<file path="src/rtl/mul_div_unit.sv">
// Iterative multiply/divide unit: shift-add multiply and restoring divide,
// one bit per cycle, producing the HI/LO pair for MULT, MULTU, DIV and DIVU.
module mul_div_unit #(
  parameter int unsigned WIDTH = 32
) (
  input  logic             clk,
  input  logic             rst_n,
  input  logic             start,
  input  logic [1:0]       op,
  input  logic [WIDTH-1:0] SrcA,
  input  logic [WIDTH-1:0] SrcB,
  output logic             busy,
  output logic             done,
  output logic             div_by_zero,
  output logic [WIDTH-1:0] HI,
  output logic [WIDTH-1:0] LO
);

  localparam int unsigned CW = $clog2(WIDTH + 1);
  localparam int unsigned PW = 2 * WIDTH;

  typedef enum logic [1:0] {S_IDLE, S_RUN, S_FIX, S_DONE} state_e;

  state_e state_q, state_d;

  // Iteration datapath: rem holds the partial product high half / partial
  // remainder, quo the multiplier / quotient, dvs the multiplicand / divisor.
  logic [WIDTH:0]   rem_q, rem_d;
  logic [WIDTH-1:0] quo_q, quo_d;
  logic [WIDTH-1:0] dvs_q, dvs_d;
  logic [CW-1:0]    cnt_q, cnt_d;
  logic             is_div_q, is_div_d;
  logic             neg_res_q, neg_res_d;
  logic             neg_rem_q, neg_rem_d;
  logic             dbz_flag_q, dbz_flag_d;

  logic             busy_q, busy_d;
  logic             done_q, done_d;
  logic             dbz_q, dbz_d;
  logic [WIDTH-1:0] hi_q, hi_d;
  logic [WIDTH-1:0] lo_q, lo_d;

  // Combinational helpers
  logic             in_signed, a_neg, b_neg, b_zero;
  logic [WIDTH-1:0] a_mag, b_mag;
  logic [WIDTH:0]   mul_sum, div_shift;
  logic [WIDTH+1:0] div_trial;
  logic [PW-1:0]    prod_mag, prod_res;
  logic [WIDTH-1:0] quo_res, rem_res;

  // State register
  always_ff @(posedge clk or negedge rst_n) begin
    if (!rst_n) state_q <= S_IDLE;
    else        state_q <= state_d;
  end

  // Next-state logic
  always_comb begin
    state_d = state_q;
    case (state_q)
      S_IDLE, S_DONE: state_d = start ? S_RUN : S_IDLE;
      S_RUN:          if (cnt_q == CW'(1)) state_d = S_FIX;
      S_FIX:          state_d = S_DONE;
      default:        state_d = S_IDLE;
    endcase
  end

  // Datapath and output next values
  always_comb begin
    rem_d      = rem_q;
    quo_d      = quo_q;
    dvs_d      = dvs_q;
    cnt_d      = cnt_q;
    is_div_d   = is_div_q;
    neg_res_d  = neg_res_q;
    neg_rem_d  = neg_rem_q;
    dbz_flag_d = dbz_flag_q;
    hi_d       = hi_q;
    lo_d       = lo_q;
    done_d     = 1'b0;
    dbz_d      = 1'b0;
    busy_d     = (state_d == S_RUN) || (state_d == S_FIX);

    in_signed = ~op[0];
    a_neg     = in_signed & SrcA[WIDTH-1];
    b_neg     = in_signed & SrcB[WIDTH-1];
    b_zero    = (SrcB == '0);
    // The most-negative value negates to itself, which read unsigned is 2^(W-1).
    a_mag     = a_neg ? -SrcA : SrcA;
    b_mag     = b_neg ? -SrcB : SrcB;

    mul_sum   = rem_q + (quo_q[0] ? {1'b0, dvs_q} : '0);
    div_shift = {rem_q[WIDTH-1:0], quo_q[WIDTH-1]};
    div_trial = {1'b0, div_shift} - {2'b00, dvs_q};

    prod_mag  = {rem_q[WIDTH-1:0], quo_q};
    prod_res  = neg_res_q ? -prod_mag : prod_mag;
    quo_res   = neg_res_q ? -quo_q : quo_q;
    rem_res   = neg_rem_q ? -rem_q[WIDTH-1:0] : rem_q[WIDTH-1:0];

    case (state_q)
      S_IDLE, S_DONE: begin
        if (start) begin
          is_div_d   = op[1];
          quo_d      = a_mag;
          dvs_d      = b_mag;
          rem_d      = '0;
          cnt_d      = CW'(WIDTH);
          dbz_flag_d = op[1] & b_zero;
          // A zero divisor leaves an all-ones quotient, so it must not be negated;
          // the remainder then equals |SrcA| and re-signing it restores SrcA.
          neg_res_d  = (a_neg ^ b_neg) & ~(op[1] & b_zero);
          neg_rem_d  = a_neg;
        end
      end
      S_RUN: begin
        cnt_d = cnt_q - CW'(1);
        if (is_div_q) begin
          if (!div_trial[WIDTH+1]) rem_d = div_trial[WIDTH:0];
          else                     rem_d = div_shift;
          quo_d = {quo_q[WIDTH-2:0], ~div_trial[WIDTH+1]};
        end else begin
          rem_d = {1'b0, mul_sum[WIDTH:1]};
          quo_d = {mul_sum[0], quo_q[WIDTH-1:1]};
        end
      end
      S_FIX: begin
        if (is_div_q) begin
          hi_d = rem_res;
          lo_d = quo_res;
        end else begin
          hi_d = prod_res[PW-1:WIDTH];
          lo_d = prod_res[WIDTH-1:0];
        end
        done_d = 1'b1;
        dbz_d  = dbz_flag_q;
      end
      default: ;
    endcase
  end

  // Datapath and output registers
  always_ff @(posedge clk or negedge rst_n) begin
    if (!rst_n) begin
      rem_q      <= '0;
      quo_q      <= '0;
      dvs_q      <= '0;
      cnt_q      <= '0;
      is_div_q   <= 1'b0;
      neg_res_q  <= 1'b0;
      neg_rem_q  <= 1'b0;
      dbz_flag_q <= 1'b0;
      busy_q     <= 1'b0;
      done_q     <= 1'b0;
      dbz_q      <= 1'b0;
      hi_q       <= '0;
      lo_q       <= '0;
    end else begin
      rem_q      <= rem_d;
      quo_q      <= quo_d;
      dvs_q      <= dvs_d;
      cnt_q      <= cnt_d;
      is_div_q   <= is_div_d;
      neg_res_q  <= neg_res_d;
      neg_rem_q  <= neg_rem_d;
      dbz_flag_q <= dbz_flag_d;
      busy_q     <= busy_d;
      done_q     <= done_d;
      dbz_q      <= dbz_d;
      hi_q       <= hi_d;
      lo_q       <= lo_d;
    end
  end

  assign busy        = busy_q;
  assign done        = done_q;
  assign div_by_zero = dbz_q;
  assign HI          = hi_q;
  assign LO          = lo_q;

endmodule
</file>
<file path="config.mk">
export PLATFORM = ihp-sg13g2
export DESIGN_NAME = mul_div_unit
export DESIGN_NICKNAME = d
export VERILOG_FILES = /design/src/rtl/mul_div_unit.sv
export SDC_FILE = /design/constraint.sdc
export NUM_CORES = 1
export LEC_CHECK = 0
export BUFFER_PORTS_ARGS = -buffer_cell sg13g2_buf_2
export CAP_MARGIN = 20
export CORE_MARGIN = 30
export CORE_UTILIZATION = 65
export CTS_CLUSTER_SIZE = 8
export DETAILED_ROUTE_END_ITERATION = 12
export PLACE_DENSITY = 0.9
export REMOVE_ABC_BUFFERS = 1
export SETUP_SLACK_MARGIN = 0.15
export SKIP_LAST_GASP = 1
export SYNTH_ARGS = -nofsm -noshare
export SYNTH_HDL_FRONTEND = slang
export SYNTH_SLANG_ARGS = --single-unit
</file>
<file path="constraint.sdc">
create_clock -name clk -period 4.6 [get_ports clk]
set_input_delay 0.92 -clock clk [delete_from_list [all_inputs] [get_ports clk]]
set_output_delay 0.92 -clock clk [all_outputs]
set_load 0.01 [all_outputs]
</file>
* After elaboration in Yosys (flattened, before gate mapping) *
Cells that the tools add are included.
W data, S select, Z words.

word-level totals
  flip-flop bits (word level) = 176
  bits of input ports = 69
  output and inout bits = 67
  logic and storage cells = 66

operators by class
  add/subtract/negate cells = 8
  equality and inequality tests = 7
  mux-type cells = 22
  bitwise operators = 8
  reduce and logical (&&, ||, !) cells = 7

operators with widths
  cell                   number
  $mux W32               9
  $neg A32 Y32           4
  $mux W33               3
  $pmux W33 S2           1
  $mux W64               1
  $neg A64 Y64           1
  $pmux W32 S2           1
  $sub A33 B32 Y34       1
  $add A33 B32 Y33       1
  $logic_not A32 Y1      1
  $pmux W6 S2            1
  $eq A2 B2 Y1 const B   3
  $eq A6 B1 Y1 const B   1
  $mux W6                1
  $pmux W2 S3            1
  $sub A6 B1 Y6 const B  1
  $and A1 B1 Y1          4
  $eq A2 B1 Y1 const B   2
  $reduce_and A2 Y1      2
  $mux W1                3
  $not A1 Y1             3
  $logic_not A2 Y1       1
  $mux W2                1
  $ne A2 B2 Y1 const B   1
  4 further kinds        4

* Logic depth before layout (Yosys ltp) *
Gate-level depths: netlist (run 1).

  depth after elaboration = 5
  gate-level depth with buffers = 19
  gate-level depth less buffers = 13

* Least setup slack after synthesis (run 1) *
OpenSTA, ideal clock, no wires.

  path type = input port to flip-flop
  from = in SrcB[1]
  to = reg neg_res_q
  library setup time = 0.118 ns
  arrival = 2.963 ns
  required time = 4.482 ns
  slack = 1.519 ns
  stages on the path = 16
  buffers on the path = 3
  cell sequence = buf_2 > or4_1 > buf_1 > or4_1 > nor4_2 > nand4_1 > nor4_1 > and4_1 > buf_2 > nand3_1 > nor3_2 > nand2b_1 > nor4_1 > nand3b_1 > a22oi_1 > inv_1

between the ends
  cells in the longest elaborated chain, start to end = 4

ends and longest elaborated chain
  item                  line  source
  from (decl)           11    input logic [WIDTH-1:0] SrcB,
  $logic_not A32 Y1     87    b_zero = (SrcB == '0);
  $and A1 B1 Y1         112   neg_res_d = (a_neg ^ b_neg) & ~(op[1] & b_zero);
  $not A1 Y1            112
  $and A1 B1 Y1         112
  to (signal assigned)  164   neg_res_q <= neg_res_d;
  to (decl)             33    logic neg_res_q, neg_res_d;

No other way between the ends.
A chain may end at the register's enable or synchronous reset.

* Final worst setup path (run 1) *
  from = reg dvs_q[0]
  to = reg rem_q[13]

between the ends
  cells in the longest elaborated chain, start to end = 4
  elaborated cells between the ends (all ways) = 6
  classes of those cells = add/sub (2); mux (4)

ends and longest elaborated chain
  item                                          line     source
  from (decl)                                   30       logic [WIDTH-1:0] dvs_q, dvs_d;
  from (signal assigned)                        161      dvs_q <= dvs_d;
  $mux W32 or $sub A33 B32 Y34 (tied branches)  92, 94
  $add A33 B32 Y33 or $mux W33 (tied branches)  92, 119
  $mux W33 *                                    118      if (is_div_q) begin
  $pmux W33 S2 *                                101      case (state_q)
  to (signal assigned)                          159      rem_q <= rem_d;
  to (decl)                                     28       logic [WIDTH:0] rem_q, rem_d;

Every way passes the cells marked *; elsewhere a longest branch is shown, timed or not.

==> results of run 1 <==
-- worst min path at each step --
stage / start / to / slack (ns) / cells after the start
final: LO[24] / LO[24] / 0.28 / 2
after global routing: dbz_flag_q / div_by_zero / 0.27 / 1
after CTS: dbz_flag_q / div_by_zero / 0.27 / 1
after detailed placement: LO[5] / LO[5] / 0.28 / 2
after global placement: HI[0] / HI[0] / 0.27 / 2
after floorplan: dbz_flag_q / div_by_zero / 0.25 / 1
-- per-layer routing --
metal	up-vias	part of all wire, %	GRT usage [%]
Metal5	-	0.23	0
Metal1	7482	-	-
Metal4	23	9.8	1.225
Metal2	7285	49	30.37
Metal3	998	41	17.08
-- power groups by stage --
stage	Sequential [uW]	Combinational, uW	Clock, uW
floorplan	3730	3520	0
global placement	3560	5030	0
detailed placement	3590	5250	0
CTS	3580	5320	1580
global route	3650	5940	1660
finish	3590	5440	1580
-- kinds of logic (layout without fill, tap and decap cells) --
group           count (synthesis)  after routing  synth area share [%]
simple gates                  772            772                 24.25
compound gates                581            581                 21.13
buf+inv                       343            479                 9.039
xor+xnor                      235            235                 12.63
flops                         176            176                 31.94
mux                            15             15                 1.008
-- cell type report --
cell class	instances	share of cell area, %
sequential	176	29.48
clock inverter	16	0.2977
inverter	83	1.545
clock buffer	49	5.142
multi-input combinational	1603	54.49
timing repair buffer	331	9.050
-- stage by stage --
stage | cell area [um2] | hold slack [ns]
finish | 29250 | 0.2826
global route | 29250 | 0.2711
CTS | 29250 | 0.2733
detailed placement | 27660 | 0.2750
global placement | 27660 | 0.2702
floorplan | 25010 | 0.2545
-- synthesized netlist by cell type, drive strengths merged --
master and n:
mux2 15, nand3b 13, inv 83, or2 19
a22oi 43, nor4 27, or3 5, xnor2 163
xor2 72, nand2 295, and2 22, nor2b 38
and3 11, nand2b 41, dfrbpq 176, or4 14
nand3 49, nor3 57, a21o 47, nand4 14
o21ai 328, a21oi 130, nor2 163, buf 260
and4 4, a221oi 33
-- sequential cells by signal (all words and copies together), names as in the netlist --
signal and cells:
rem_q 33, HI 32, LO 32, dvs_q 32
quo_q 32, cnt_q 6, state_q 2, busy 1
dbz_flag_q 1, div_by_zero 1, done 1, is_div_q 1
neg_rem_q 1, neg_res_q 1
-- worst reg2reg max path, stage by stage (launching register included) --
cell and delay, ns:
dfrbpq_1 0.26, nor2b_1 0.20, a221oi_1 0.15, nor3_1 0.20
a221oi_1 0.26, o21ai_1 0.24, nand2b_1 0.26, a221oi_1 0.39
o21ai_1 0.16, nor4_1 0.18, buf_1 0.19, buf_1 0.21
buf_1 0.22, nor2_1 0.09, xnor2_1 0.11, a21o_1 0.14
o21ai_1 0.04
==> metrics.yaml, run 1 <==
synthesis:
  ys_seq_area_share_pct: 31.94
  yosysWarnings: 1
  syn_inst: 2122
  ys_top_cells_by_area: "dfrbpq_1, o21ai_1, xnor2_1"
  synth_top_area_share_pct: 31.94
  ys_seq_elements: 176
  ys_types: 33
  syn_area_um2: 27000
  avgSynthCellArea_um2: 12.72
  synth_area_leader_cell: "dfrbpq_1"
power_and_ir_drop:
  power_density_nw_per_um2: 362.6
  clkPwrFrac_pct: 14.9
  power_frac_comb_pct: 51.3
  leakagePower_uw: 0.9194
  seqPwrFrac_pct: 33.8
  switching_share_pct: 40.88
  power_uw: 10600
  p_switching_uw: 4336
  p_int_uw: 6268
  peakVddDrop_uv: 8923
cells_and_area:
  final_cell_mix: "o21ai_1, nand2_1, buf_1, dfrbpq_1"
  nNetsFinal: 2313
  n_antenna_cell: 0
  final_common_cell: "o21ai_1"
  fillers: 1831
  syn_to_final_growth_pct: 8.333
  drive_above_1_share_pct: 8.680
  ff_latch_area_um2: 8622
  multi_input_area_um2: 15940
  stdcell_count: 2258
  final_core_util_pct: 71.74
cts:
  cts_made_buffers: 49
  cts_tree: "done"
  cts-resized-gates: 0
  clk_pin_slew_ns: 0.03
  cts_root_buf: "buf_8"
  cts_max_path_buffers: 3
  insertion_delay_ns: 0.40
  cts_sinks: 176
  htree_levels: 5
  hold_buffers: 0
  postCtsSetupRepairBufs: 0
placement:
  dp.final_hpwl_mm: 49.29
  place_inst: 2193
  globalplace.congestion: 0.5221
  portBuffers: 135
  dpl_worst_slack_ns: 0.9030
detailed_routing:
  wl_metal4_mm: 6.209
  drtIter0Drc: 1399
  routed_wl_mm: 63.65
  wl_metal2_mm: 30.91
  wl_per_cell_um: 28.19
  first_pass_iters: 5
  vias: 15790
  route.detailed.drc: 0
  via_per_inst: 6.992
  wl_metal3_mm: 26.37
  ant_nets: 0
worst_setup_path:
  endpoint: "rem_q[13]"
  r2r_cells: 16
  critical-path-max-stage-delay_ns: 0.38
  crit_slowest_cell: "a221oi_1"
  path_max_fanout: 8
  path_delay_family: "compound AO/OA/AOI/OAI gates"
  r2r_setup_slack_ns: 1.21
  crit_chain: "nor2b_1 > a221oi_1 > nor3_1 > a221oi_1 > o21ai_1 > nand2b_1 > a221oi_1 > o21ai_1 > nor4_1 > buf_1 > buf_1 > buf_1 > nor2_1 > xnor2_1 > a21o_1 > o21ai_1"
  worstSetupPathType: "flop to flop"
  critPathLaunchType: "flop"
  worstPathRequired_ns: 4.86
  crit_buf_inv: 3
  crit_start: "dvs_q[0]"
  r2r_start: "dvs_q[0]"
  cp_num_cells: 16
  reg2reg_to: "rem_q[13]"
  end_kind: "flop"
  cp.arrival_ns: 3.65
sta:
  finalCritPeriodShare_pct: 73.66
  drv_fanout: 1
  finalSetupViolations: 0
  slew_headroom_pct: 81.82
  layout_setup_ws_ns: 1.211
  fin_skew_ns: 0.04072
  rsz0062_at_grt: "no"
  worst_pin_slew_ns: 0.4559
  fin_tns_setup_ns: 0
  slew_viol_final: 0
  fmax_mhz: 295.1
  min_period_ns: 3.389
  hold_violations: 0
run_status:
  violations: "max-fanout violations"
  run_status: "finished, violations left"
die:
  fp.dieW_um: 263.8
  io_pins: 136
  std_cell_rows: 53
  initial_utilization_pct: 66.22
  coreArea_um2: 40770
  n_tap_cell: 0
  die_h_um: 263.8
  die_area_um2: 69600
grt:
  antenna_found_initial: 0
  overflow: 0
  grt_max_degree: 17
  grt_pass1_vias: 14470
  grt_usage_pct: 11.79
  grt_pass1_wl_mm: 98.58
hold_path:
  hp-class: "flop to flop"
flow_run:
  drv_cap: 0
Power figures use the tool's default switching activity.
==> run 2, diff against run 1 <==
ABC_AREA = 1   (was default)
CORE_UTILIZATION = 61   (was 65)
PLACE_DENSITY = 0.86   (was 0.9)
clock period = 3.2 ns   (was 4.6 ns; I/O delays follow)
==> metrics.yaml, run 2 <==
power_and_ir_drop:
  peakVddDrop_uv: 14340
  power_density_nw_per_um2: 505.4
  leakagePower_uw: 0.7365
  power_uw: 16490
detailed_routing:
  wl_metal3_mm: 32.74
  route.detailed.drc: 0
  drtIter0Drc: 2735
  wl_metal4_mm: 22.47
  routed_wl_mm: 93.79
  wl_metal2_mm: 37.21
  first_pass_iters: 5
  wl_per_cell_um: 33.65
  ant_nets: 0
  via_per_inst: 7.278
  vias: 20280
worst_setup_path:
  critical-path-max-stage-delay_ns: 0.19
  critPathLaunchType: "flop"
  cp_common_cell: "buf_1"
  cp.arrival_ns: 4.58
  end_kind: "flop"
  r2r_cells: 50
  r2r_setup_slack_ns: -1.12
  crit_slowest_cell: "dfrbpq_2"
  worstPathRequired_ns: 3.46
  path_max_fanout: 2
  worstSetupPathType: "flop to flop"
sta:
  slew_headroom_pct: 80.56
  layout_setup_ws_ns: -1.124
  drv_fanout: 1
  slew_viol_final: 0
  hold_violations: 0
  rsz0062_at_grt: "yes"
  finalSetupViolations: 73
  worst_pin_slew_ns: 0.4876
  min_period_ns: 4.324
  finalCritPeriodShare_pct: 135.1
  fmax_mhz: 231.3
  fin_skew_ns: 0.01362
placement:
  place_area_um2: 26680
  portBuffers: 135
  globalplace.congestion: 0.5302
  dp.final_hpwl_mm: 45.90
cells_and_area:
  fillers: 1228
  nNetsFinal: 2842
  final_common_cell: "buf_1"
  largest_reg_flops: 33
  drive_above_1_share_pct: 17.55
  design_area_um2: 32630
  regMostFlops: "rem_q"
  syn_to_final_growth_pct: 33.79
  final_cell_mix: "buf_1, nand2_1, nor2_1, a21oi_1, inv_1"
  n_antenna_cell: 0
grt:
  antenna_found_initial: 0
  grt_max_degree: 17
  grt_usage_pct: 14.08
  overflow: 0
  grt_pass1_vias: 16360
  grt_pass1_wl_mm: 113.5
die:
  io_pins: 136
  coreArea_um2: 39250
  n_tap_cell: 0
  die_area_um2: 67580
  fp.dieW_um: 260.0
  initial_utilization_pct: 62.14
  std_cell_rows: 52
  die_h_um: 260.0
synthesis:
  syn_area_um2: 24390
  ys_seq_elements: 176
  synth_ff_type: "dfrbpq_1"
  synth_top_area_share_pct: 35.35
  avgSynthCellArea_um2: 12.03
  syn_inst: 2027
  ys_types: 32
  ys_top_cells_by_area: "dfrbpq_1, a21oi_1, nand2_1"
  yosysWarnings: 1
  synth_area_leader_cell: "dfrbpq_1"
  synth_most_common_cell: "nand2_1"
  synth_common_cells: "nand2_1, nor2_1, a21oi_1"
  ys_seq_area_share_pct: 35.35
cts:
  insertion_delay_ns: 0.39
  cts_root_buf: "buf_8"
  htree_levels: 5
  cts_sinks: 176
  hold_buffers: 0
  cts_tree: "done"
  cts_made_buffers: 49
  cts_max_path_buffers: 3
  clk_pin_slew_ns: 0.03
hold_path:
  hold_depth: 1
  hp-class: "flop to flop"
run_status:
  run_status: "finished, violations left"
  violations: "max-fanout violations, negative setup slack"
flow_run:
  drv_cap: 0
[run 2: changes by cell type after synthesis, moves of 49 or more]
cell	delta
nand3_1	+49
o21ai_1	-210
buf_1	-93
xnor2_1	-60
a21oi_1	+135
inv_1	+148
nor2_1	+115
[run 2: routing by layer]
metal   GRT usage (%)  vias up  part of all wire [%]
Metal5        0.08550        -                   1.5
Metal4          4.032      254                    24
Metal3          18.62     2808                    35
Metal2          35.88     9041                    40
Metal1              -     8181                     -
[run 2: cell families after synthesis]
family,after synthesis,share of synthesized area (%)
AOI/OAI and AO/OA,452,17.54
DFF,176,35.35
buffers and inverters,381,9.806
xor gates and xnor gates,129,7.678
and+or+nand+nor,888,29.54
muxes,1,0.07440
[run 2: path summary, 6_finish.rpt]
path / from / to
worst max-delay path: quo_q[1] / LO[5]
worst min-delay path: dbz_flag_q / div_by_zero
worst max register to register: quo_q[1] / LO[5]
worst min register to register: dbz_flag_q / div_by_zero
max in group asynchronous: rst_n / dvs_q[6]
min in group asynchronous: rst_n / quo_q[8]
[run 2: final cells by class]
type	count	area [um2]	share of cell area [%]
Multi-Input combinational cell	1470	13910	42.62
Sequential cell	176	8642	26.48
Timing Repair Buffer	842	7145	21.90
Clock buffer	49	1504	4.610
Inverter	234	1344	4.120
Clock inverter	16	87.09	0.2669
[run 2: where the power goes]
group	internal, uW	switching (uW)
Combinational	3300	5840
Sequential	4290	678
Clock	1500	881
[run 2: what timing repair did]
action / CTS / global route
gates resized for setup: 58 / 231
endpoints found under the setup margin: 70 / 95
setup buffers: 345 / 75
cloned: 0 / 0
pin swaps: 29 / 92
endpoints found under the hold margin: 0 / 0
[run 2: stage by stage]
step           TNS (ns)  worst slack (ns)  hold WS [ns]  util [%]  cells
3_3_place_gp     -3.588           -0.5729        0.2793     67.98   2302
2_1_floorplan   -108.58            -1.519        0.2577         -   1880
5_1_grt          -53.08            -1.196        0.3173     83.14   2787
3_5_place_dp     -5.755           -0.6625        0.2827     67.98   2302
4_1_cts         -0.5906           -0.1499        0.2687     79.15   2712
6_report         -37.04            -1.124        0.2991     83.14   2787
[run 2: critical path, delay by kind of cell, from the launching register on]
family | cells | cell delay, ns
buffers and inverters | 44 | 3.33
and+or+nand+nor | 4 | 0.43
DFF | 1 | 0.19
xor gates and xnor gates | 1 | 0.16
AOI/OAI and AO/OA | 1 | 0.09
==> run 3, diff against run 2 <==
BUFFER_PORTS_ARGS = default   (was -buffer_cell sg13g2_buf_2)
CORE_UTILIZATION = 65   (was 61)
DONT_BUFFER_PORTS = 1   (was default)
==> metrics.yaml, run 3 (synthesized netlist as in run 2, its figures left out) <==
grt:
  busiest_layer: "Metal2"
  antenna_found_initial: 0
  grt_max_degree: 177
  grt_pass1_wl_mm: 113.4
  grt_usage_pct: 14.89
  grt_pass1_vias: 15870
  grtUsagemetal3_pct: 19.59
  overflow: 0
  grtUsagemetal4_pct: 5.862
  use_metal2_pct: 36.49
cells_and_area:
  largest_reg_flops: 33
  fillers: 1085
  final_common_cell: "buf_1"
  regMostFlops: "rem_q"
  nNetsFinal: 2688
  syn_to_final_growth_pct: 28.75
  drive_above_1_share_pct: 14.17
  final_core_util_pct: 84.20
  stdcell_count: 2633
  n_antenna_cell: 0
  final_cell_mix: "buf_1, nor2_1, a21oi_1, nand2_1, inv_1"
detailed_routing:
  first_pass_iters: 5
  wl_metal4_mm: 26.50
  route.detailed.drc: 0
  routed_wl_mm: 97.27
  via_per_inst: 7.674
  wl_per_cell_um: 36.94
  ant_nets: 0
  drtIter0Drc: 3171
  vias: 20210
  wl_metal2_mm: 36.16
  wl_metal3_mm: 32.86
cts:
  htree_levels: 5
  cts_sinks: 176
  cts_tree: "done"
  cts_root_buf: "buf_8"
  insertion_delay_ns: 0.39
  cts_made_buffers: 49
  hold_buffers: 0
  cts_max_path_buffers: 3
  clk_pin_slew_ns: 0.04
sta:
  fin_skew_ns: 0.01968
  layout_setup_ws_ns: -1.126
  rsz0062_at_grt: "yes"
  slew_headroom_pct: 70.45
  fin_tns_setup_ns: -38.89
  drv_fanout: 1
  min_period_ns: 4.326
  slew_viol_final: 0
  finalSetupViolations: 86
  hold_violations: 0
  finalCritPeriodShare_pct: 135.2
  fmax_mhz: 231.1
  worst_pin_slew_ns: 0.7410
power_and_ir_drop:
  power_density_nw_per_um2: 560.6
  power_uw: 17600
  peakVddDrop_uv: 15310
  leakagePower_uw: 0.6812
worst_setup_path:
  crit_slowest_cell: "dfrbpq_1"
  path_delay_family: "buffers and inverters"
  crit_buf_inv: 45
  path_max_fanout: 2
  critPathLaunchType: "flop"
  worstSetupPathType: "flop to flop"
  worstPathRequired_ns: 3.45
  critical-path-max-stage-delay_ns: 0.20
  end_kind: "flop"
  cp_common_cell: "buf_1"
  cp.arrival_ns: 4.58
placement:
  globalplace.congestion: 0.5298
  portBuffers: 0
  place_inst: 2122
  dp.final_hpwl_mm: 43.71
die:
  die_h_um: 253.7
  coreArea_um2: 37290
  io_pins: 136
  initial_utilization_pct: 65.40
  std_cell_rows: 51
  n_tap_cell: 0
  die_area_um2: 64370
  fp.dieW_um: 253.7
flow_run:
  drv_cap: 0
run_status:
  violations: "max-fanout violations, negative setup slack"
  run_status: "finished, violations left"
hold_path:
  hp-class: "flop to flop"
run 3: cell count changes in the layout (fill, tap and decap cells not counted), moves of 7 or more:
cell	previous run	this run
buf_8	61	54
nand2_2	54	94
buf_1	599	589
buf_2	209	65
nand2_1	268	228
run 3: area by class of cell:
type                            instances  area (um2)  area share, %
Clock buffer                           49        1504          4.790
Clock inverter                         16       87.09         0.2774
Inverter                              234        1348          4.293
Multi-Input combinational cell       1470       14020          44.66
Sequential cell                       176        8642          27.52
Timing Repair Buffer                  688        5795          18.46
run 3: repair_timing:
action | in CTS | in global routing
gates resized for setup | 62 | 246
setup endpoints to repair | 62 | 93
setup buffers | 315 | 131
pin swaps | 22 | 96
run 3: worst register-to-register path, delay by kind of cell (launching register included):
kind	cells	stage delay (ns)
DFF	1	0.20
AOI/OAI and AO/OA	1	0.09
buffers and inverters	45	3.30
and+or+nand+nor	5	0.49
xor gates and xnor gates	1	0.12
run 3: final timing paths:
path / from / to / slack (ns) / cells after the start
worst max register to register: quo_q[1] / LO[6] / -1.13 / 52
min in group asynchronous: rst_n / LO[4] / 0.37 / 0
max in group asynchronous: rst_n / dvs_q[17] / 2.61 / 0
worst min register to register: dbz_flag_q / div_by_zero / 0.30 / 1
worst max-delay path: quo_q[1] / LO[6] / -1.13 / 52
worst min-delay path: dbz_flag_q / div_by_zero / 0.30 / 1
run 3: per-stage QoR:
stage          area, um2  worst slack, ns  hold WS (ns)
2_1_floorplan      23280           -1.519        0.2577
3_3_place_gp       25160          -0.5250        0.2858
3_5_place_dp       25160          -0.5897        0.2904
4_1_cts            29280         -0.06312        0.2992
5_1_grt            31400           -1.122        0.3135
6_report           31400           -1.126        0.2950
run 3: layer usage:
layer	up-vias	share of wire, %
Metal4	350	27
Metal2	8901	37
Metal5	-	1.8
Metal3	3076	34
Metal1	7878	-
run 3: where the power goes:
group,internal (uW),switching (uW)
clock network,1500,905
logic,3730,6390
registers,4290,786
